==> src/rtl/common.sv <==
// Shared types for the execute stage: M-extension op codes, sequencer states
// and the decoded control word that carries is_muldiv into EX.
package common;

  typedef enum logic [2:0] {
    MUL    = 3'd0,
    MULH   = 3'd1,
    MULHSU = 3'd2,
    MULHU  = 3'd3,
    DIV    = 3'd4,
    DIVU   = 3'd5,
    REM    = 3'd6,
    REMU   = 3'd7
  } muldiv_op_t;

  typedef enum logic [1:0] {
    IDLE = 2'd0,
    CALC = 2'd1,
    FIX  = 2'd2
  } muldiv_state_t;

  // is_muldiv is routed to the sequencer start input while the instruction is in EX.
  typedef struct packed {
    logic reg_write;
    logic mem_read;
    logic mem_write;
    logic branch;
    logic is_muldiv;
  } control_type;

  function automatic logic op_is_div(input muldiv_op_t op);
    return op[2];
  endfunction

endpackage

==> src/rtl/muldiv_datapath.sv <==
// Accumulator, shift-add / restoring-divide step and final sign fix-up for the
// RV32M sequencer. Operands are held as magnitudes; sign is restored in FIX.
module muldiv_datapath
  import common::*;
#(
  parameter int XLEN = 32
) (
  input  logic            clk,
  input  logic            reset_n,
  input  logic            load,
  input  logic            step,
  input  logic            commit,
  input  muldiv_op_t      op,
  input  logic [XLEN-1:0] operand_a,
  input  logic [XLEN-1:0] operand_b,
  output logic            special,
  output logic [XLEN-1:0] result
);

  localparam logic [XLEN-1:0] MIN_NEG = {1'b1, {(XLEN-1){1'b0}}};

  muldiv_op_t        op_q;
  logic [2*XLEN-1:0] acc_q;
  logic [XLEN-1:0]   opnd_q;
  logic              neg_q;
  logic              special_q;

  logic              a_signed, b_signed, a_neg, b_neg;
  logic              div_zero, div_ovf;
  logic [XLEN-1:0]   a_mag, b_mag, special_val;

  logic [XLEN:0]     mul_sum;
  logic [XLEN:0]     rem_shift;
  logic [XLEN-1:0]   rem_diff;
  logic              rem_ge;
  logic [2*XLEN-1:0] mul_next, div_next, prod;
  logic [XLEN-1:0]   fix_val;

  function automatic logic [XLEN-1:0] negate(input logic [XLEN-1:0] v);
    return ~v + 1'b1;
  endfunction

  function automatic logic [2*XLEN-1:0] negate_wide(input logic [2*XLEN-1:0] v);
    return ~v + 1'b1;
  endfunction

  // Operand decode at acceptance
  always_comb begin
    a_signed = (op == MULH) || (op == MULHSU) || (op == DIV) || (op == REM);
    b_signed = (op == MULH) || (op == DIV) || (op == REM);
    a_neg    = a_signed & operand_a[XLEN-1];
    b_neg    = b_signed & operand_b[XLEN-1];
    a_mag    = a_neg ? negate(operand_a) : operand_a;
    b_mag    = b_neg ? negate(operand_b) : operand_b;
    div_zero = op_is_div(op) && (operand_b == '0);
    div_ovf  = ((op == DIV) || (op == REM)) && (operand_a == MIN_NEG) && (operand_b == '1);
    special  = div_zero | div_ovf;
    if ((op == REM) || (op == REMU)) begin
      special_val = div_zero ? operand_a : '0;
    end else begin
      special_val = div_zero ? '1 : MIN_NEG;
    end
  end

  // Iteration step: multiply keeps {partial product, multiplier}, divide keeps {remainder, quotient}
  always_comb begin
    mul_sum   = {1'b0, acc_q[2*XLEN-1:XLEN]} + (acc_q[0] ? {1'b0, opnd_q} : '0);
    mul_next  = {mul_sum, acc_q[XLEN-1:1]};
    rem_shift = {acc_q[2*XLEN-1:XLEN], acc_q[XLEN-1]};
    rem_ge    = rem_shift >= {1'b0, opnd_q};
    rem_diff  = rem_shift[XLEN-1:0] - opnd_q;
    div_next  = {(rem_ge ? rem_diff : rem_shift[XLEN-1:0]), acc_q[XLEN-2:0], rem_ge};
  end

  // FIX stage: sign restore and result select
  always_comb begin
    prod    = neg_q ? negate_wide(acc_q) : acc_q;
    fix_val = prod[XLEN-1:0];
    case (op_q)
      MUL:                  fix_val = prod[XLEN-1:0];
      MULH, MULHSU, MULHU:  fix_val = prod[2*XLEN-1:XLEN];
      DIV, DIVU:            fix_val = neg_q ? negate(acc_q[XLEN-1:0]) : acc_q[XLEN-1:0];
      REM, REMU:            fix_val = neg_q ? negate(acc_q[2*XLEN-1:XLEN]) : acc_q[2*XLEN-1:XLEN];
      default:              fix_val = prod[XLEN-1:0];
    endcase
    if (special_q) begin
      fix_val = acc_q[XLEN-1:0];
    end
  end

  always_ff @(posedge clk or negedge reset_n) begin
    if (!reset_n) begin
      op_q      <= MUL;
      acc_q     <= '0;
      opnd_q    <= '0;
      neg_q     <= 1'b0;
      special_q <= 1'b0;
      result    <= '0;
    end else begin
      if (load) begin
        op_q      <= op;
        special_q <= special;
        neg_q     <= ((op == REM) || (op == REMU)) ? a_neg : (a_neg ^ b_neg);
        if (special) begin
          acc_q <= {{XLEN{1'b0}}, special_val};
        end else if (op_is_div(op)) begin
          acc_q  <= {{XLEN{1'b0}}, a_mag};
          opnd_q <= b_mag;
        end else begin
          acc_q  <= {{XLEN{1'b0}}, b_mag};
          opnd_q <= a_mag;
        end
      end else if (step) begin
        acc_q <= op_is_div(op_q) ? div_next : mul_next;
      end
      if (commit) begin
        result <= fix_val;
      end
    end
  end

endmodule

==> src/rtl/muldiv_sequencer.sv <==
// RV32M multiply/divide sequencer: FSM, iteration counter and pipeline
// handshake around muldiv_datapath. Result is valid in the single done cycle.
module muldiv_sequencer
  import common::*;
#(
  parameter int XLEN = 32
) (
  input  logic            clk,
  input  logic            reset_n,
  input  logic            start,
  input  muldiv_op_t      op,
  input  logic [XLEN-1:0] operand_a,
  input  logic [XLEN-1:0] operand_b,
  input  logic            flush,
  output logic            stall,
  output logic            busy,
  output logic            done,
  output logic [XLEN-1:0] result
);

  localparam int              CNT_W    = $clog2(XLEN);
  localparam logic [CNT_W-1:0] CNT_LAST = CNT_W'(XLEN - 1);

  muldiv_state_t    state_q, state_d;
  logic [CNT_W-1:0] count_q, count_d;
  logic             done_q;
  logic             accept, step, commit, special;

  // A start seen while done is high is the retiring instruction, not a new one.
  always_comb begin
    state_d = state_q;
    count_d = count_q;
    accept  = 1'b0;
    step    = 1'b0;
    commit  = 1'b0;
    case (state_q)
      IDLE: begin
        if (start && !flush && !done_q) begin
          accept  = 1'b1;
          count_d = CNT_LAST;
          state_d = special ? FIX : CALC;
        end
      end
      CALC: begin
        step    = !flush;
        count_d = count_q - 1'b1;
        if (count_q == '0) begin
          state_d = FIX;
        end
      end
      FIX: begin
        commit  = !flush;
        state_d = IDLE;
      end
      default: state_d = IDLE;
    endcase
    if (flush) begin
      state_d = IDLE;
    end
  end

  always_ff @(posedge clk or negedge reset_n) begin
    if (!reset_n) begin
      state_q <= IDLE;
      count_q <= '0;
      done_q  <= 1'b0;
    end else begin
      state_q <= state_d;
      count_q <= count_d;
      done_q  <= commit;
    end
  end

  assign busy  = (state_q != IDLE);
  assign done  = done_q;
  assign stall = (start & ~done_q) | busy;

  muldiv_datapath #(
    .XLEN (XLEN)
  ) u_datapath (
    .clk       (clk),
    .reset_n   (reset_n),
    .load      (accept),
    .step      (step),
    .commit    (commit),
    .op        (op),
    .operand_a (operand_a),
    .operand_b (operand_b),
    .special   (special),
    .result    (result)
  );

endmodule

==> config.mk <==
export PLATFORM = asap7
export DESIGN_NAME = muldiv_sequencer
export DESIGN_NICKNAME = d
export VERILOG_FILES = /design/src/rtl/common.sv /design/src/rtl/muldiv_datapath.sv /design/src/rtl/muldiv_sequencer.sv
export SDC_FILE = /design/constraint.sdc
export NUM_CORES = 1
export LEC_CHECK = 0
export BUFFER_PORTS_ARGS = -buffer_cell BUFx4_ASAP7_75t_R
export CORE_MARGIN = 1
export CORE_UTILIZATION = 55
export CORNER = WC
export DETAILED_ROUTE_END_ITERATION = 12
export HOLD_SLACK_MARGIN = 6.0
export PLACE_DENSITY = 0.8
export RECOVER_POWER = 100
export SLEW_MARGIN = 20
export SYNTH_ARGS = -nofsm -noshare
export SYNTH_HDL_FRONTEND = slang
export SYNTH_HIERARCHICAL = 1
export SYNTH_MINIMUM_KEEP_SIZE = 0
export SYNTH_SLANG_ARGS = --single-unit
export TNS_END_PERCENT = 20
==> constraint.sdc <==
# times in ps, capacitances in fF
create_clock -name clk -period 950 [get_ports clk]
set_clock_uncertainty 20 [all_clocks]
set_input_delay 190 -clock clk [delete_from_list [all_inputs] [get_ports clk]]
set_output_delay 190 -clock clk [all_outputs]
set_load 2 [all_outputs]
==> asap7_excerpts/config.mk <==
# From asap7/config.mk (excerpt)
# A value set with ?= is a default, which the design's own settings replace.
export DONT_USE_CELLS          = *x1p*_ASAP7* *xp*_ASAP7*
export DONT_USE_CELLS          += SDF* ICG*
export IO_PLACER_H             ?= M4
export IO_PLACER_V             ?= M5
export MIN_ROUTING_LAYER       ?= M2
export MIN_CLK_ROUTING_LAYER   ?= M4
export MAX_ROUTING_LAYER       ?= M7
==> asap7_excerpts/tech.lef <==
# From asap7/lef/asap7_tech_1x_201209.lef (excerpt)
LAYER M2
  TYPE ROUTING ;
  DIRECTION HORIZONTAL ;
  WIDTH 0.018 ;
  PITCH 0.045 0.036 ;
END M2
LAYER M3
  TYPE ROUTING ;
  DIRECTION VERTICAL ;
  PITCH 0.036 ;
  WIDTH 0.018 ;
END M3
LAYER M4
  TYPE ROUTING ;
  DIRECTION HORIZONTAL ;
  PITCH 0.048 ;
  WIDTH 0.024 ;
END M4
LAYER M5
  TYPE ROUTING ;
  DIRECTION VERTICAL ;
  PITCH 0.048 ;
  WIDTH 0.024 ;
END M5
LAYER M6
  TYPE ROUTING ;
  DIRECTION HORIZONTAL ;
  PITCH 0.064 ;
  WIDTH 0.032 ;
END M6
LAYER M7
  TYPE ROUTING ;
  DIRECTION VERTICAL ;
  PITCH 0.064 ;
  WIDTH 0.032 ;
  TYPE ROUTING ;
  DIRECTION VERTICAL ;
END M7
# From asap7/lef/asap7sc7p5t_28_R_1x_220121a.lef (excerpt)
SITE asap7sc7p5t
  CLASS CORE ;
  SIZE 0.054 BY 0.270 ;
END asap7sc7p5t
==> asap7_excerpts/setRC.tcl <==
# From asap7/setRC.tcl (excerpt)
# Resistance in kohm and capacitance in fF, per um of wire. Final timing uses extracted values instead.
set_layer_rc -layer M2 -resistance 4.62311E-02 -capacitance 1.84542E-01
set_layer_rc -layer M3 -resistance 3.63251E-02 -capacitance 1.53955E-01
set_layer_rc -layer M4 -resistance 2.03083E-02 -capacitance 1.89434E-01
set_layer_rc -layer M5 -resistance 1.93005E-02 -capacitance 1.71593E-01
set_layer_rc -layer M6 -resistance 1.18619E-02 -capacitance 1.76146E-01
set_layer_rc -layer M7 -resistance 1.25311E-02 -capacitance 1.47030E-01
set_wire_rc -signal -resistance 3.23151E-02 -capacitance 1.73323E-01
set_wire_rc -clock -resistance 5.13971E-02 -capacitance 1.44549E-01
==> asap7_excerpts/cells.lib <==
/* Parts of the Liberty data used for synthesis and timing (excerpt, values as in the source). It
   holds, for a selection of cell families, the type with the most instances after synthesis (run
   1). Some cells of the worst setup path after layout (run 1) are included. Delay tables are given
   for some arcs of that path, cut to the rows and columns near its slews and loads. Of an arc's
   conditions, only those that set its delay on the path are kept. All files have the units and
   conditions of the first. Other cells, attributes and tables are omitted. */
/* asap7/lib/NLDM/asap7sc7p5t_AO_RVT_SS_nldm_211120.lib.gz */
library (asap7sc7p5t_AO_RVT_SS_nldm_211120) {
  delay_model : table_lookup;
  capacitive_load_unit (1,ff);
  leakage_power_unit : "1pW";
  time_unit : "1ps";
  voltage_unit : "1V";
  nom_temperature : 100;
  nom_voltage : 0.63;
  operating_conditions (PVT_0P63V_100C) {
    process : 1;
    temperature : 100;
    voltage : 0.63;
  }
  lu_table_template (delay_template_7x7_x1) {
    variable_1 : input_net_transition;
    variable_2 : total_output_net_capacitance;
  }
  cell (AO21x1_ASAP7_75t_R) {
    area : 0.08748;
    leakage_power () {
      value : 1595.57;
    }
    pin (Y) {
      direction : output;
      function : "(A1 * A2) + (B)";
    }
    pin (A1) {
      direction : input;
      capacitance : 0.514506;
    }
    pin (A2) {
      direction : input;
      capacitance : 0.528252;
    }
    pin (B) {
      direction : input;
      capacitance : 0.529141;
    }
  }
  cell (AO222x2_ASAP7_75t_R) {
    area : 0.17496;
    pin (Y) {
      direction : output;
      function : "(A1 * A2) + (B1 * B2) + (C1 * C2)";
      timing () {
        related_pin : "C2";
        timing_sense : positive_unate;
        timing_type : combinational;
        when : "(A1 * !A2 * B1 * !B2 * C1)";
        cell_fall (delay_template_7x7_x1) {
          index_1 ("5, 10, 20");
          index_2 ("1.44, 2.88");
          values ( \
            "61.9856, 68.9179", \
            "63.106, 70.0445", \
            "65.5264, 72.4567" \
          );
        }
      }
    }
    pin (A1) {
      direction : input;
      capacitance : 0.505873;
    }
    pin (A2) {
      direction : input;
      capacitance : 0.476042;
    }
    pin (B1) {
      direction : input;
      capacitance : 0.502801;
    }
    pin (B2) {
      direction : input;
      capacitance : 0.460242;
    }
    pin (C1) {
      direction : input;
      capacitance : 0.547447;
    }
    pin (C2) {
      direction : input;
      capacitance : 0.504078;
    }
  }
}
/* asap7/lib/NLDM/asap7sc7p5t_INVBUF_RVT_SS_nldm_220122.lib.gz */
library (asap7sc7p5t_INVBUF_RVT_SS_nldm_211120) {
  cell (BUFx2_ASAP7_75t_R) {
    area : 0.0729;
    leakage_power () {
      value : 1885.9;
    }
    pin (Y) {
      direction : output;
      function : "A";
    }
    pin (A) {
      direction : input;
      capacitance : 0.5065;
    }
  }
}
/* asap7/lib/NLDM/asap7sc7p5t_OA_RVT_SS_nldm_211120.lib.gz */
library (asap7sc7p5t_OA_RVT_SS_nldm_211120) {
  lu_table_template (delay_template_7x7_x1) {
    variable_1 : input_net_transition;
    variable_2 : total_output_net_capacitance;
  }
  cell (OA33x2_ASAP7_75t_R) {
    area : 0.1458;
    pin (Y) {
      direction : output;
      function : "(A1 * B1) + (A1 * B2) + (A1 * B3) + (A2 * B1) + (A2 * B2) + (A2 * B3) + (A3 * B1) + (A3 * B2) + (A3 * B3)";
      timing () {
        related_pin : "A2";
        timing_sense : positive_unate;
        timing_type : combinational;
        when : "(!A1 * !A3 * B1 * B2 * !B3)";
        cell_fall (delay_template_7x7_x1) {
          index_1 ("10, 20");
          index_2 ("1.44, 2.88, 5.76");
          values ( \
            "62.5463, 69.5244, 80.3575", \
            "64.801, 71.7869, 82.6291" \
          );
        }
      }
    }
    pin (A1) {
      direction : input;
      capacitance : 0.47547;
    }
    pin (A2) {
      direction : input;
      capacitance : 0.447283;
    }
    pin (A3) {
      direction : input;
      capacitance : 0.509;
    }
    pin (B1) {
      direction : input;
      capacitance : 0.507334;
    }
    pin (B2) {
      direction : input;
      capacitance : 0.487607;
    }
    pin (B3) {
      direction : input;
      capacitance : 0.543279;
    }
  }
}
/* asap7/lib/NLDM/asap7sc7p5t_SEQ_RVT_SS_nldm_220123.lib */
library (asap7sc7p5t_SEQ_RVT_SS_nldm_220123) {
  lu_table_template (delay_template_7x7) {
    variable_1 : input_net_transition;
    variable_2 : total_output_net_capacitance;
  }
  cell (DFFASRHQNx1_ASAP7_75t_R) {
    area : 0.37908;
    pin (QN) {
      direction : output;
      function : "IQN";
      timing () {
        related_pin : "CLK";
        timing_sense : non_unate;
        timing_type : rising_edge;
        cell_rise (delay_template_7x7) {
          index_1 ("5, 10, 20");
          index_2 ("5.76, 11.52, 23.04");
          values ( \
            "119.339, 158.132, 232.379", \
            "121.191, 159.987, 234.236", \
            "124.919, 163.711, 237.961" \
          );
        }
      }
    }
    pin (CLK) {
      direction : input;
      capacitance : 0.433982;
    }
    pin (D) {
      direction : input;
      capacitance : 0.527811;
    }
    pin (RESETN) {
      direction : input;
      capacitance : 0.704025;
    }
    pin (SETN) {
      direction : input;
      capacitance : 1.02641;
    }
    ff (IQN,IQNN) {
      clear : "!SETN";
      clocked_on : "CLK";
      next_state : "!D";
      preset : "!RESETN";
    }
  }
}
/* asap7/lib/NLDM/asap7sc7p5t_SIMPLE_RVT_SS_nldm_211120.lib.gz */
library (asap7sc7p5t_SIMPLE_RVT_SS_nldm_211120) {
  lu_table_template (delay_template_7x7_x1) {
    variable_1 : input_net_transition;
    variable_2 : total_output_net_capacitance;
  }
  cell (AND2x2_ASAP7_75t_R) {
    area : 0.08748;
    pin (Y) {
      direction : output;
      function : "(A * B)";
      timing () {
        related_pin : "B";
        timing_sense : positive_unate;
        timing_type : combinational;
        cell_fall (delay_template_7x7_x1) {
          index_1 ("40, 80, 160");
          index_2 ("1.44, 2.88");
          values ( \
            "40.9098, 45.5245", \
            "52.0512, 57.0897", \
            "67.3305, 72.7524" \
          );
        }
      }
    }
    pin (A) {
      direction : input;
      capacitance : 0.447496;
    }
    pin (B) {
      direction : input;
      capacitance : 0.490388;
    }
  }
  cell (NOR2x1_ASAP7_75t_R) {
    area : 0.08748;
    pin (Y) {
      direction : output;
      function : "(!A * !B)";
      timing () {
        related_pin : "B";
        timing_sense : negative_unate;
        timing_type : combinational;
        cell_fall (delay_template_7x7_x1) {
          index_1 ("160, 320");
          index_2 ("0.72, 1.44");
          values ( \
            "38.4387, 48.4326", \
            "53.7454, 67.3051" \
          );
        }
      }
    }
    pin (A) {
      direction : input;
      capacitance : 0.940205;
    }
    pin (B) {
      direction : input;
      capacitance : 0.955654;
    }
  }
  cell (XNOR2x2_ASAP7_75t_R) {
    area : 0.16038;
    leakage_power () {
      value : 3279.96;
    }
    pin (Y) {
      direction : output;
      function : "(A * B) + (!A * !B)";
      timing () {
        related_pin : "B";
        timing_sense : negative_unate;
        timing_type : combinational;
        when : "!A";
        cell_fall (delay_template_7x7_x1) {
          index_1 ("20, 40");
          index_2 ("1.44, 2.88");
          values ( \
            "55.9515, 61.5495", \
            "61.3654, 66.9726" \
          );
        }
      }
    }
    pin (A) {
      direction : input;
      capacitance : 0.902191;
    }
    pin (B) {
      direction : input;
      capacitance : 0.858791;
    }
  }
}
-- After elaboration in Yosys (flattened, before gate mapping)
Cells that the tools add are included.
- bits in registers: 141
- word-level logic and storage cells: 107
- add/sub/neg operators: 8
- $lt $le $gt $ge: 1
- equality and inequality tests: 19
- mux-type cells: 30
- bitwise gates (word level): 13
- reduce and logical (&&, ||, !) cells: 27
- operators with widths (cell ; count):
    32-bit two-way mux ; 11
    64-bit two-way mux ; 5
    32-bit by 1-bit adder with 32-bit output (second input constant) ; 4
    32-bit inverter ; 4
    32-bit one-hot mux with 4 select lines ; 1
    64-bit by 1-bit adder with 64-bit output (second input constant) ; 1
    32-bit == test (second input constant) ; 2
    64-bit inverter ; 1
    32-bit by 33-bit adder with 33-bit output ; 1
    33-bit by 32-bit >= comparator with 1-bit output ; 1
    32-bit zero test ; 1
    32-bit subtractor ; 1
    31-bit two-way mux ; 1
    3-bit == test (second input constant) ; 7
    5-bit one-hot mux with 2 select lines ; 1
    3-bit by 2-bit == test with 1-bit output (second input constant) ; 3
    2-bit two-way mux ; 4
    1-bit logical OR ; 7
    3-bit by 1-bit == test with 1-bit output (second input constant) ; 2
    3-bit inequality test (second input constant) ; 2
    2-bit AND reduction ; 3
    2-bit nonzero test ; 3
    1-bit logical AND ; 5
    5-bit zero test ; 1
    other kinds (16) ; 26

-- Longest topological paths before layout
Gate-level depths: netlist (run 1).
- depth in word-level cells: 9
- depth in mapped cells: 17
- depth with buffers taken out: 12

-- Cells and area by module
The synthesis (run 1) kept the hierarchy.
- modules (own cells, without submodules) (module ; times used ; cells an instance ; area each (sq um) ; seq. area each (sq um)):
    muldiv_datapath ; 1 ; 2255 ; 266.610 ; 50.418
    muldiv_sequencer ; 1 ; 54 ; 7.494 ; 3.033

-- Worst setup path after synthesis (run 1)
Ideal clock, no wire load.
- path kind: register to register
- start point: register u_datapath.acc_q[0]
- end point: register u_datapath.acc_q[61]
- arrival time: 859.9 ps
- required time: 916.2 ps
- setup slack: 56.3 ps
- cell stages (with the launch flop): 17
- buffers on the path: 4
- cells stage by stage: DFFASRHQNx1 BUFx2 BUFx2 BUFx2 BUFx2 OR3x1 FAx1 INVx1 OA21x2 OA21x2 OA21x2 AOI21x1 OA211x2 AOI221x1 OA21x2 XNOR2x2 AO222x2
- word-level cells in the longest chain between the ends: 5
- RTL lines (what ; RTL line ; text):
    start: declaration ; muldiv_datapath.sv:23 ; logic [2*XLEN-1:0] acc_q;
    start signal: assignment ; muldiv_datapath.sv:105 ; acc_q <= {{XLEN{1'b0}}, special_val};
    start signal: assignment ; muldiv_datapath.sv:107 ; acc_q <= {{XLEN{1'b0}}, a_mag};
    start signal: assignment ; muldiv_datapath.sv:110 ; acc_q <= {{XLEN{1'b0}}, b_mag};
    32-bit two-way mux ; muldiv_datapath.sv:67 ; mul_sum = {1'b0, acc_q[2*XLEN-1:XLEN]} + (acc_q[0] ? {1'b0, opnd_q} : '0);
    32-bit by 33-bit adder with 33-bit output ; muldiv_datapath.sv:67 ;
    64-bit two-way mux ; muldiv_datapath.sv:114 ; acc_q <= op_is_div(op_q) ? div_next : mul_next;
    64-bit two-way mux ; muldiv_datapath.sv:113 ; end else if (step) begin
    64-bit two-way mux ; muldiv_datapath.sv:100 ; if (load) begin
No other way between the ends. The select of a mux whose other input is x is not followed.
A chain may end at the register's enable or synchronous reset.

-- Worst setup path after layout (run 1)
Ends and elaborated chain as after synthesis.

-- Use of the excerpt's cells after synthesis (run 1)
- cells by type (library cell ; count ; area (sq um)):
    AO21x1 ; 236 ; 20.645
    BUFx2 ; 198 ; 14.434
    XNOR2x2 ; 195 ; 31.274
    AND2x2 ; 174 ; 15.222
    DFFASRHQNx1 ; 141 ; 53.450
    NOR2x1 ; 95 ; 8.311
    OA33x2 ; 5 ; 0.729
    AO222x2 ; 4 ; 0.700
    other types (38) ; 1261 ; 129.339
    all cells ; 2309 ; 274.104

-- Slew, load and delay along the final worst setup path (run 1)
Extracted parasitics: loads include the wires, and delays are computed at the effective capacitance, not at the whole load.
- path kind: register to register
- launch clock arrival: 114.8 ps
- arc by arc (library cell ; timing arc ; edges ; input wire delay (ps) ; slew at the input (ps) ; output load (fF) ; cell delay (ps) ; arrival at the output (ps)):
    DFFASRHQNx1 ; CLK -> QN ; rise -> rise ; 0.0 ; 18.9 ; 6.77 ; 130.7 ; 245.5
    BUFx2 ; A -> Y ; rise -> rise ; 0.5 ; 118.0 ; 33.20 ; 148.4 ; 394.4
    NOR2x1 ; B -> Y ; rise -> fall ; 14.3 ; 265.1 ; 1.38 ; 59.7 ; 468.5
    AND2x2 ; B -> Y ; fall -> fall ; 0.1 ; 64.3 ; 1.94 ; 49.3 ; 517.9
    OA21x2 ; A1 -> Y ; fall -> fall ; 0.1 ; 19.4 ; 0.58 ; 36.6 ; 554.5
    OA21x2 ; A2 -> Y ; fall -> fall ; 0.0 ; 15.0 ; 1.27 ; 38.2 ; 592.8
    OA33x2 ; A2 -> Y ; fall -> fall ; 0.2 ; 16.7 ; 1.23 ; 63.0 ; 656.0
    OA211x2 ; B -> Y ; fall -> fall ; 0.2 ; 25.8 ; 4.42 ; 70.8 ; 727.0
    AOI221x1 ; B1 -> Y ; fall -> rise ; 1.2 ; 41.2 ; 3.74 ; 56.6 ; 784.8
    OA21x2 ; A2 -> Y ; rise -> rise ; 0.8 ; 98.5 ; 2.65 ; 58.3 ; 843.9
    XNOR2x2 ; B -> Y ; rise -> fall ; 0.6 ; 29.7 ; 0.57 ; 55.2 ; 899.7
    AO222x2 ; C2 -> Y ; fall -> fall ; 0.0 ; 14.4 ; 0.82 ; 61.2 ; 960.9
- arrival time: 961.0 ps
- required time: 1032.9 ps
- setup slack: 71.9 ps

==> results of run 1 <==
[how the worst max path moves through the flow]
| stage | from | to | slack, ps | cells past startpoint |
|---|---|---|---|---|
| after global placement | operand_b[4] | u_datapath/opnd_q[14] | 16 | 12 |
| final | u_datapath/acc_q[0] | u_datapath/acc_q[61] | 72 | 11 |
| after detailed placement | operand_b[3] | u_datapath/opnd_q[14] | 10 | 12 |
| after global routing | u_datapath/acc_q[0] | u_datapath/acc_q[61] | 57 | 11 |
| after floorplan | u_datapath/acc_q[0] | u_datapath/acc_q[61] | 56 | 16 |
| after CTS | u_datapath/acc_q[36] | u_datapath/acc_q[61] | 101 | 11 |
[flip-flops by register name, summed over array words and instances (netlist names)]
name	flops
u_datapath/op_q	3
u_datapath/acc_q	64
u_datapath/special_q	1
count_q	5
u_datapath/result	32
u_datapath/opnd_q	32
state_q	2
u_datapath/neg_q	1
done	1
[cell families (layout without fill, tap and decap cells)]
kind of cell	after synthesis	after routing	synth area share (%)
AOI/OAI and AO/OA	801	801	32.8
xor gates and xnor gates	234	234	13.7
adders and majority gates	32	32	1.59
buffers and inverters	366	376	8.16
DFF	141	141	19.5
other	2	141	0.0319
and+or+nand+nor	733	733	24.3
[Yosys cell counts, types with 10 or more instances]
master and number:
MAJx2_ASAP7_75t_R 30, AND4x1_ASAP7_75t_R 38, OA22x2_ASAP7_75t_R 12, BUFx2_ASAP7_75t_R 198, OR3x1_ASAP7_75t_R 94, INVx1_ASAP7_75t_R 161
AOI211x1_ASAP7_75t_R 10, AO22x1_ASAP7_75t_R 12, AND2x2_ASAP7_75t_R 174, AND5x1_ASAP7_75t_R 20, OR5x1_ASAP7_75t_R 10, NAND2x1_ASAP7_75t_R 138
AO221x1_ASAP7_75t_R 44, OAI21x1_ASAP7_75t_R 48, OA21x2_ASAP7_75t_R 161, OA211x2_ASAP7_75t_R 125, OR2x2_ASAP7_75t_R 61, DFFASRHQNx1_ASAP7_75t_R 141
AO32x1_ASAP7_75t_R 42, AO21x1_ASAP7_75t_R 236, AOI21x1_ASAP7_75t_R 65, OA31x2_ASAP7_75t_R 11, NOR2x1_ASAP7_75t_R 95, XNOR2x2_ASAP7_75t_R 195
XOR2x2_ASAP7_75t_R 39, AND3x1_ASAP7_75t_R 75, OR4x1_ASAP7_75t_R 20
[worst register-to-register path, stage by stage, from the launching register on]
cell	delay (ps)
DFFASRHQNx1_ASAP7_75t_R	131
BUFx2_ASAP7_75t_R	149
NOR2x1_ASAP7_75t_R	74
AND2x2_ASAP7_75t_R	49
OA21x2_ASAP7_75t_R	37
OA21x2_ASAP7_75t_R	38
OA33x2_ASAP7_75t_R	63
OA211x2_ASAP7_75t_R	71
AOI221x1_ASAP7_75t_R	58
OA21x2_ASAP7_75t_R	59
XNOR2x2_ASAP7_75t_R	56
AO222x2_ASAP7_75t_R	61
[metal layers]
metal	track usage, %	wire length (um)	up-vias
M6	0	2	0
M5	5.61	411	4
M4	4.73	1330	256
M7	0	0	-
M1	-	-	8312
M2	36.2	2490	12800
M3	32.9	3940	2518
[per-stage QoR]
stage / utilization, % / instances / total power [uW] / area (sq um) / hold slack (ps)
after floorplan: - / 2448 / 856 / 280 / 60.7
after global placement: 58.0 / 2582 / 949 / 286 / 63.8
after detailed placement: 58.1 / 2586 / 959 / 286 / 64.4
after CTS: 59.8 / 2618 / 1140 / 294 / 64.3
after global routing: 59.9 / 2622 / 1190 / 295 / 66.6
final: 59.9 / 2622 / 1170 / 295 / 63.2
[layout make-up]
type / count / area, sq um
Clock buffer: 21 / 6.07
Clock inverter: 11 / 1.84
Fill cell: 2505 / 198
Inverter: 162 / 7.19
Multi-Input combinational cell: 1800 / 198
Sequential cell: 141 / 53.5
Tap cell: 164 / 4.78
Tie cell: 141 / 6.17
Timing Repair Buffer: 182 / 17.3
[power by group through the flow]
stage	combinational [uW]	clock (uW)	sequential [uW]
2_1_floorplan	683	0	173
3_3_place_gp	735	0	214
4_1_cts	747	185	213
6_report	764	185	216
3_5_place_dp	744	0	215
5_1_grt	784	190	217
==> results.rst, run 1 <==
.. list-table::
   :header-rows: 1

   * - Metric
     - Value
   * - Power density of the placed cells
     - roughly 4000 mW/mm^2
   * - Sw Share
     - 43.5%
   * - Leak
     - 3.36 uW
   * - Flip-flop cell with the highest count after synthesis
     - DFFASRHQNx1_ASAP7_75t_R
   * - Final Cycle Share
     - between 90% and 100%
   * - Total Wirelength
     - between 8 and 9 mm
   * - RePlAce Congestion
     - 0.688
   * - Category of cells accounting for the largest share of critical-path delay
     - compound AO/OA/AOI/OAI gates
   * - Clock tree from TritonCTS
     - built
   * - Leading post-synthesis cells by cell area
     - DFFASRHQNx1_ASAP7_75t_R, XNOR2x2_ASAP7_75t_R, AO21x1_ASAP7_75t_R
   * - Avg WL per Cell
     - 3.11 um
   * - Switching component of the power
     - 507 uW
   * - Critical path data required time
     - approximately 1000 ps
   * - Maximum clock frequency
     - 1140 MHz
   * - Final nets
     - 2,518
   * - Rows
     - 82
   * - Crit path DAT
     - just under 1000 ps
   * - Number of CTS-inserted buffers
     - 17
   * - Post-route worst setup slack
     - 71.9 ps
   * - Buffers and inverters on the worst path
     - 1
   * - Hold violation count in the final report
     - 0
   * - H-tree depth reported by CTS
     - 4
   * - Maximum capacitance violations
     - 0
   * - Path type of the worst min-delay path
     - reg2reg
   * - Maximum number of pins on one net before global-route repair
     - 87
   * - Number of top-level pins
     - 106
   * - Via count of the first global-routing pass
     - a little over 20,000
   * - Flop and latch count out of synthesis
     - 141
   * - Logic depth of the worst register-to-register path
     - 11
   * - Post-cts hold buffer count
     - 0
   * - Delay of the slowest cell on the worst path
     - 148 ps
   * - Commonest non-fill, non-tap cells in the layout
     - AO21x1_ASAP7_75t_R, XNOR2x2_ASAP7_75t_R, AND2x2_ASAP7_75t_R, OA21x2_ASAP7_75t_R, INVx1_ASAP7_75t_R
   * - Most frequent standard cell in the layout excluding fill and tap cells
     - AO21x1_ASAP7_75t_R
   * - Starting utilization of the core area
     - 55.6%
   * - Sequential Power Share
     - 18.5%
   * - Area growth from synthesis to final layout
     - 7.61%
   * - Average vias per placed instance
     - ~9
   * - Setup repair after global routing missed its margin
     - no
   * - Cells after synthesis
     - about 2,300
   * - Number of distinct library cell variants in the gate-level netlist after synthesis
     - 46
   * - Remaining Overflow, GRT
     - 0
   * - Period minus WS final
     - 878 ps
   * - Number of post-CTS setup repair buffers
     - 0
   * - Worst r2r src
     - u_datapath/acc_q[0]
   * - Die boundary width
     - around 24 um
   * - Worst hold start
     - u_datapath/result[4]
   * - Worst hold path endpoint
     - u_datapath/result[4]
   * - Clock-pin slew on the worst setup and hold paths
     - 20 ps
   * - Die boundary height
     - between 20 and 25 um
   * - Proportion of synthesized chip area in sequential cells
     - about a fifth
   * - Hold Path Stages
     - 1
   * - Internal power
     - 656 uW
   * - Post-Synthesis Cell Area
     - 274 sq um
   * - Slowest cell on the critical path
     - BUFx2_ASAP7_75t_R
   * - Port Buf Inserts
     - 105
   * - GRT Total Usage
     - 16.3%
   * - Avg Cell Area, Syn
     - around 0.12 sq um
   * - R2r setup slk
     - 72 ps
   * - Most frequent cell on the critical path
     - OA21x2_ASAP7_75t_R
   * - Global-route wire length before repair
     - 11.9 mm
   * - Chain of cells forming the critical path
     - BUFx2 > NOR2x1 > AND2x2 > OA21x2 > OA21x2 > OA33x2 > OA211x2 > AOI221x1 > OA21x2 > XNOR2x2 > AO222x2
   * - Failing checks
     - slew limit
   * - Number of nets with antenna violations after routing
     - 0
   * - Total number of yosys warnings
     - 33
   * - Area of the core region
     - between 400 and 500 sq um
   * - Combinational share of power
     - 65.6%
   * - Clock insertion delay at the later pin of the skew report
     - 118 ps
   * - Number of sinks driven by the clock tree
     - approximately 140
   * - Final-layout setup total negative slack
     - 0 ps
   * - Count of inserted antenna diode cells
     - 0
   * - Capturing point of the worst reg2reg path
     - u_datapath/acc_q[61]
   * - Pin slew with the least headroom to its limit
     - around 540 ps
   * - Setup violations, final
     - 0
   * - Cell type with the highest aggregate area in the netlist
     - DFFASRHQNx1_ASAP7_75t_R
   * - Proportion of layout cells with a drive suffix above 1
     - ~43%
   * - Clock network fraction of total power
     - 15.9%
   * - Headroom to the max-slew limit
     - -69.3%
   * - Worst IR Drop VDD
     - approximately 2000 uV
   * - Type of the setup path with the least slack
     - reg2reg
   * - Status
     - finished with violations
   * - Clock Tree Root
     - BUFx8_ASAP7_75t_R
   * - Startpoint type of the worst setup path
     - flop
   * - Final Max Slew Viols
     - about 210
   * - Area share of the leading cell type in the synthesized netlist
     - 19.5%
   * - Post-placement setup slack
     - 10.3 ps
   * - Number of design rule violations left after detail routing
     - 0
   * - Initial DRC Count
     - 692
   * - Crit-path max FO
     - 31
   * - Buffers from clock root to sink, at most
     - 2
   * - Detailed-routing iteration count for the pre-antenna-repair pass
     - 4
   * - Number of cells upsized or downsized after cts
     - 0
   * - Kind of end point of the critical path
     - flop
   * - Detailed-placement wirelength estimate
     - 6.36 mm
   * - Ys async rst share
     - 100%
   * - Number of vias after detailed routing
     - 23,900
   * - Area of the die
     - 592 sq um
(Power assumes the default switching activity.)
==> run 2, diff against run 1 <==
==> constraint.sdc (replaced) <==
# times in ps, capacitances in fF
create_clock -name clk -period 1130 [get_ports clk]
set_clock_uncertainty 20 [all_clocks]
set_input_delay 226 -clock clk [delete_from_list [all_inputs] [get_ports clk]]
set_output_delay 226 -clock clk [all_outputs]
set_load 2 [all_outputs]
==> run 2 against run 1 <==
Net effect:
- the flow still finishes with violations (slew limit)
- power down 17%
- combinational power fell by 19%
- sequential share of layout area rose by 0.22 points
- register-to-register slack better by 79 ps
- non-clock buffer count fell by 31
==> results.rst, run 2 (synthesis gave the netlist of run 1 again) <==
.. list-table::
   :header-rows: 1

   * - Metric
     - Value
   * - Register containing the most flip-flops in the final layout
     - u_datapath/acc_q
   * - Post-Place Cells
     - 2,554
   * - Worst hold start
     - u_datapath/result[1]
   * - Area growth from synthesis to final layout
     - 6.30%
   * - Total Wirelength
     - 7.97 mm
   * - Die boundary height
     - 24.3 um
   * - Worst r2r src
     - u_datapath/acc_q[42]
   * - Headroom to the max-slew limit
     - -67.6%
   * - Number of top-level pins
     - 106
   * - Final Max Slew Viols
     - 128
   * - Leak
     - about 3.3 uW
   * - Most frequent standard cell in the layout excluding fill and tap cells
     - AO21x1_ASAP7_75t_R
   * - Number of design rule violations left after detail routing
     - 0
   * - Port Buf Inserts
     - 105
   * - Crit path DAT
     - roughly 1000 ps
   * - Worst hold path endpoint
     - u_datapath/result[1]
   * - Period minus WS final
     - 984 ps
   * - Failing checks
     - slew limit
   * - Maximum capacitance violations
     - 0
   * - Detailed-routing iteration count for the pre-antenna-repair pass
     - 4
   * - Buffers from clock root to sink, at most
     - 2
   * - GRT Total Usage
     - 15.8%
   * - Max FFs per register
     - 64
   * - Setup repair after global routing missed its margin
     - no
   * - Capturing point of the worst reg2reg path
     - u_datapath/acc_q[54]
   * - Logic depth of the worst register-to-register path
     - 12
   * - Commonest non-fill, non-tap cells in the layout
     - AO21x1_ASAP7_75t_R, XNOR2x2_ASAP7_75t_R, AND2x2_ASAP7_75t_R, OA21x2_ASAP7_75t_R, INVx1_ASAP7_75t_R
   * - Post-cts hold buffer count
     - 0
   * - Rows
     - 82
   * - Post-layout power
     - between 900 and 1000 uW
   * - Power density of the placed cells
     - around 3300 mW/mm^2
   * - Pin slew with the least headroom to its limit
     - 536 ps
   * - Clock insertion delay at the later pin of the skew report
     - roughly 120 ps
   * - Crit-path max FO
     - 20
   * - Type of the setup path with the least slack
     - in2reg
   * - Regs by FF count
     - u_datapath/acc_q (64), u_datapath/opnd_q (32), u_datapath/result (32)
   * - Clock-pin slew on the worst setup and hold paths
     - around 19 ps
   * - Via count of the first global-routing pass
     - 20,400
   * - Maximum clock frequency
     - 1020 MHz
   * - Die boundary width
     - roughly 24 um
   * - Detailed-placement wirelength estimate
     - 6.25 mm
   * - Setup violations, final
     - 0
   * - Final nets
     - 2,487
   * - Critical path data required time
     - 1183 ps
   * - Hold violation count in the final report
     - 0
   * - Number of nets with antenna violations after routing
     - 0
   * - Maximum number of pins on one net before global-route repair
     - 86
   * - Worst IR Drop VDD
     - 1590 uV
   * - Status
     - finished with violations
   * - Kind of end point of the critical path
     - flop
   * - Path type of the worst min-delay path
     - reg2reg
   * - R2r setup slk
     - 151 ps
   * - Number of CTS-inserted buffers
     - 17
   * - RePlAce Congestion
     - 0.690
   * - Avg WL per Cell
     - 3.07 um
   * - Number of post-CTS setup repair buffers
     - 0
   * - Global-route wire length before repair
     - ~12 mm
   * - Number of vias after detailed routing
     - 23,700
   * - Average vias per placed instance
     - 9.15
   * - Count of inserted antenna diode cells
     - 0
   * - Number of sinks driven by the clock tree
     - 141
   * - Remaining Overflow, GRT
     - 0
   * - Hold Path Stages
     - 1
   * - Area of the core region
     - 493 sq um
   * - H-tree depth reported by CTS
     - 4
   * - Starting utilization of the core area
     - 55.6%
   * - Number of cells upsized or downsized after cts
     - 0
   * - Clock Tree Root
     - BUFx8_ASAP7_75t_R
   * - Final Cycle Share
     - 87.1%
   * - Final-layout setup total negative slack
     - 0 ps
   * - Startpoint type of the worst setup path
     - input pin
   * - Proportion of layout cells with a drive suffix above 1
     - around two fifths
   * - Area of the die
     - approximately 590 sq um
   * - Number of non-filler instances in the completed layout
     - roughly 2,600
   * - Initial DRC Count
     - between 700 and 800
   * - Clock tree from TritonCTS
     - built
==> run 2: changes by cell type in the layout (fill, tap and decap cells not counted), moves of 2 or more <==
cell | previous run | this run
BUFx2_ASAP7_75t_R | 62 | 41
INVx5_ASAP7_75t_R | 4 | 0
BUFx6f_ASAP7_75t_R | 1 | 4
CKINVDCx6p67_ASAP7_75t_R | 3 | 0
BUFx16f_ASAP7_75t_R | 18 | 16
BUFx3_ASAP7_75t_R | 5 | 3
BUFx4f_ASAP7_75t_R | 5 | 3
==> run 2: area by class of cell <==
class                           count  area [sq um]
Clock buffer                       25          6.23
Clock inverter                      7         0.860
Fill cell                        2543           201
Inverter                          162          7.19
Multi-Input combinational cell   1800           198
Sequential cell                   141          53.5
Tap cell                          164          4.78
Tie cell                          141          6.17
Timing Repair Buffer              151          14.6
==> run 2: worst max-delay path, stage by stage <==
cell                 delay (ps)
BUFx4_ASAP7_75t_R            38
OR5x1_ASAP7_75t_R            87
OR5x1_ASAP7_75t_R            95
OR4x1_ASAP7_75t_R            85
OR5x1_ASAP7_75t_R           106
NOR2x1_ASAP7_75t_R           83
AOI21x1_ASAP7_75t_R          66
BUFx2_ASAP7_75t_R            79
INVx1_ASAP7_75t_R            50
AND4x1_ASAP7_75t_R           52
AO21x1_ASAP7_75t_R           26
AND3x1_ASAP7_75t_R           36
==> run 2: worst max-delay path by stage <==
stage	startpoint	end	slack [ps]
after global placement	operand_b[4]	state_q[1]	100
final	operand_b[3]	state_q[1]	146
after floorplan	operand_b[4]	u_datapath/acc_q[28]	213
after global routing	operand_b[3]	state_q[1]	140
after CTS	u_datapath/acc_q[42]	u_datapath/acc_q[54]	193
after detailed placement	operand_b[3]	state_q[1]	93
==> run 2: routing by layer <==
| metal | track usage (%) | routed length [um] | vias up |
|---|---|---|---|
| M7 | 0.237 | 16 | - |
| M6 | 0.0529 | 2 | 6 |
| M5 | 5.58 | 410 | 7 |
| M4 | 4.33 | 1170 | 291 |
| M3 | 32.7 | 3920 | 2382 |
| M2 | 34.4 | 2450 | 12800 |
| M1 | - | - | 8250 |
==> run 2: metrics by stage <==
step / hold WS, ps / worst slack [ps] / util, % / cell area (sq um)
2_1_floorplan: 60.7 / 213 / - / 280
3_3_place_gp: 63.5 / 100 / 57.6 / 284
3_5_place_dp: 64.5 / 93.3 / 57.7 / 284
4_1_cts: 64.4 / 193 / 59.1 / 291
5_1_grt: 66.8 / 140 / 59.2 / 291
6_report: 63.5 / 146 / 59.2 / 291
==> run 2: power by group <==
part	internal (uW)	total (uW)	switching [uW]	leakage, uW
Combinational	325	620	292	2.83
Sequential	127	194	67.4	0.333
Clock	92.8	148	54.7	0.143
==> run 3, diff against run 2 <==
--- a/config.mk
+++ b/config.mk
@@ -7,11 +7,12 @@
 export LEC_CHECK = 0
 export BUFFER_PORTS_ARGS = -buffer_cell BUFx4_ASAP7_75t_R
 export CORE_MARGIN = 1
-export CORE_UTILIZATION = 55
+export CORE_UTILIZATION = 46
 export CORNER = WC
+export CTS_CLUSTER_DIAMETER = 20
 export DETAILED_ROUTE_END_ITERATION = 12
 export HOLD_SLACK_MARGIN = 6.0
-export PLACE_DENSITY = 0.8
+export PLACE_DENSITY = 0.72
 export RECOVER_POWER = 100
 export SLEW_MARGIN = 20
 export SYNTH_ARGS = -nofsm -noshare
==> constraint.sdc (replaced) <==
# times in ps, capacitances in fF
create_clock -name clk -period 895 [get_ports clk]
set_clock_uncertainty 20 [all_clocks]
set_input_delay 179 -clock clk [delete_from_list [all_inputs] [get_ports clk]]
set_output_delay 179 -clock clk [all_outputs]
set_load 2 [all_outputs]
==> run 3 against run 2 <==
Net effect:
- the flow still finishes with violations (slew limit)
- utilization shrank 9.0 points
- combinational power is 33% higher
- sequential power rose by 14%
- wire length increased by 4.4%
- worst setup slack got worse by 89 ps
- cell area grew 1.9%
- largest cell class unchanged
==> results.rst, run 3 (synthesis gave the netlist of run 1 again) <==
.. list-table::
   :header-rows: 1

   * - Metric
     - Value
   * - Status
     - finished with violations
   * - Failing checks
     - slew limit
   * - Launch point of the critical path
     - u_datapath/acc_q[43]
   * - Maximum clock frequency
     - 1190 MHz
   * - Worst r2r src
     - u_datapath/acc_q[43]
   * - Category of cells accounting for the largest share of critical-path delay
     - compound AO/OA/AOI/OAI gates
   * - Leak
     - 3.39 uW
   * - Post-placement setup slack
     - 6.17 ps
   * - Stages on worst setup path
     - 12
   * - Post-route worst setup slack
     - 57.5 ps
   * - Hold violation count in the final report
     - 0
   * - Area of the core region
     - 592 sq um
   * - Rows
     - 90
   * - Clock Tree Root
     - BUFx8_ASAP7_75t_R
   * - Detailed-placement wirelength estimate
     - 6.55 mm
   * - Proportion of layout cells with a drive suffix above 1
     - a little over two fifths
   * - Number of nets with antenna violations after routing
     - 0
   * - Avg WL per Cell
     - 3.12 um
   * - Storage cell area
     - 53.5 sq um
   * - Buffers and inverters on the worst path
     - 3
   * - Most frequent cell on the critical path
     - AO221x1_ASAP7_75t_R
   * - Logic depth of the worst register-to-register path
     - 12
   * - Fill count
     - 2,995
   * - R2r setup slk
     - 57 ps
   * - Pin slew with the least headroom to its limit
     - slightly below 600 ps
   * - Crit path DAT
     - 923 ps
   * - Commonest non-fill, non-tap cells in the layout
     - AO21x1_ASAP7_75t_R, XNOR2x2_ASAP7_75t_R, AND2x2_ASAP7_75t_R, OA21x2_ASAP7_75t_R, INVx1_ASAP7_75t_R
   * - Maximum number of pins on one net before global-route repair
     - 81
   * - Combined area of the multi-input logic cells
     - 198 sq um
   * - Number of sinks driven by the clock tree
     - 141
   * - Slowest cell on the critical path
     - DFFASRHQNx1_ASAP7_75t_R
   * - Chain of cells forming the critical path
     - BUFx2 > INVx1 > AO22x1 > AO32x1 > AO221x1 > AO221x1 > OA211x2 > NOR2x1 > BUFx6f > OR3x1 > XNOR2x2 > AO222x2
   * - GRT Total Usage
     - between 10% and 20%
   * - Final Max Slew Viols
     - 144
   * - Via count of the first global-routing pass
     - about 20,000
   * - Area of the die
     - 697 sq um
   * - Clock insertion delay at the later pin of the skew report
     - 119 ps
   * - Headroom to the max-slew limit
     - -86.0%
   * - Amount of wire on M4 after detailed routing
     - 1.14 mm
   * - Number of cells upsized or downsized after cts
     - 0
   * - Register containing the most flip-flops in the final layout
     - u_datapath/acc_q
   * - Uppermost layer routed
     - M7
   * - Delay of the slowest cell on the worst path
     - 134 ps
   * - Detailed-routing iteration count for the pre-antenna-repair pass
     - 4
   * - Final nets
     - 2,544
   * - Global-route wire length before repair
     - approximately 12 mm
   * - Capturing point of the worst reg2reg path
     - u_datapath/acc_q[61]
   * - Endpoint of the worst setup timing path
     - u_datapath/acc_q[61]
   * - Critical path data required time
     - 981 ps
   * - Final-layout setup total negative slack
     - 0 ps
   * - Final Cycle Share
     - 93.6%
   * - Power density of the placed cells
     - 4170 mW/mm^2
   * - Remaining Overflow, GRT
     - 0
   * - Number of vias after detailed routing
     - about 24,000
   * - Number of post-CTS setup repair buffers
     - 0
   * - Clock-pin slew on the worst setup and hold paths
     - 20 ps
   * - Buffers from clock root to sink, at most
     - 2
   * - Die boundary width
     - around 26 um
   * - Number of top-level pins
     - 106
   * - Most frequent standard cell in the layout excluding fill and tap cells
     - AO21x1_ASAP7_75t_R
   * - Die boundary height
     - roughly 26 um
   * - Port Buf Inserts
     - 105
   * - Crit-path max FO
     - 24
   * - Number of design rule violations left after detail routing
     - 0
   * - Period minus WS final
     - 838 ps
   * - Worst IR Drop VDD
     - 1990 uV
   * - Kind of end point of the critical path
     - flop
   * - M2 routed wirelength after detailed routing
     - around 2.8 mm
   * - Average vias per placed instance
     - approximately 9.0
   * - Initial DRC Count
     - approximately 770
   * - Max FFs per register
     - 64
   * - H-tree depth reported by CTS
     - 4
   * - Number of CTS-inserted buffers
     - 17
   * - Post-cts hold buffer count
     - 0
   * - Setup repair after global routing missed its margin
     - no
   * - Type of the setup path with the least slack
     - reg2reg
   * - Clock tree from TritonCTS
     - built
   * - Path type of the worst min-delay path
     - reg2reg
   * - Setup violations, final
     - 0
   * - Regs by FF count
     - u_datapath/acc_q (64), u_datapath/opnd_q (32), u_datapath/result (32)
   * - Maximum capacitance violations
     - 0
   * - M3 wire length
     - 4.14 mm
   * - Starting utilization of the core area
     - 46.3%
   * - Hold Path Stages
     - 1
   * - Total Wirelength
     - 8.32 mm
   * - Startpoint type of the worst setup path
     - flop
   * - Count of inserted antenna diode cells
     - 0
   * - RePlAce Congestion
     - 0.641
   * - Area growth from synthesis to final layout
     - 8.37%
run 3: cell types whose count changed in the layout (fill, tap and decap cells not counted), moves of 2 or more:
cell | before | now
BUFx2_ASAP7_75t_R | 41 | 88
BUFx4f_ASAP7_75t_R | 3 | 6
CKINVDCx6p67_ASAP7_75t_R | 0 | 3
INVx5_ASAP7_75t_R | 0 | 3
BUFx10_ASAP7_75t_R | 1 | 3
BUFx6f_ASAP7_75t_R | 4 | 2
run 3: final cells by class:
cell class                 instances  area share, %
inverter                         162           2.42
timing repair buffer             208           6.41
clock inverter                    12          0.638
tie                              141           2.08
sequential                       141           18.0
clock buffer                      20           1.97
multi-input combinational       1800           66.7
tap                              180           1.77
run 3: how the worst min path moves through the flow:
stage                     startpoint                     to  slack [ps]
4_1_cts                      reset_n  u_datapath/opnd_q[12]          59
2_1_floorplan  u_datapath/result[20]  u_datapath/result[20]          61
5_1_grt        u_datapath/result[12]  u_datapath/result[12]          67
3_3_place_gp   u_datapath/result[17]  u_datapath/result[17]          64
6_report       u_datapath/result[17]  u_datapath/result[17]          63
3_5_place_dp   u_datapath/result[20]  u_datapath/result[20]          64
run 3: where the power goes:
part	total [uW]	internal, uW	switching, uW
Sequential	221	160	61.0
Combinational	825	420	402
Clock	194	117	77.2
run 3: stage by stage:
stage / hold slack (ps) / utilization (%) / total power, uW / std cells / instance area, sq um
after floorplan: 60.7 / - / 909 / 2448 / 280
after global placement: 63.8 / 48.7 / 1020 / 2624 / 288
after detailed placement: 64.3 / 48.8 / 1020 / 2626 / 289
after CTS: 58.8 / 50.1 / 1220 / 2658 / 296
after global routing: 67.2 / 50.2 / 1270 / 2664 / 297
final: 63.4 / 50.2 / 1240 / 2664 / 297
run 3: routing by layer:
metal  up-vias  track usage [%]
M6           2           0.0178
M7           -            0.207
M3        2237             28.6
M5           2             3.40
M2       13300             31.4
M4         169             3.86
M1        8364                -
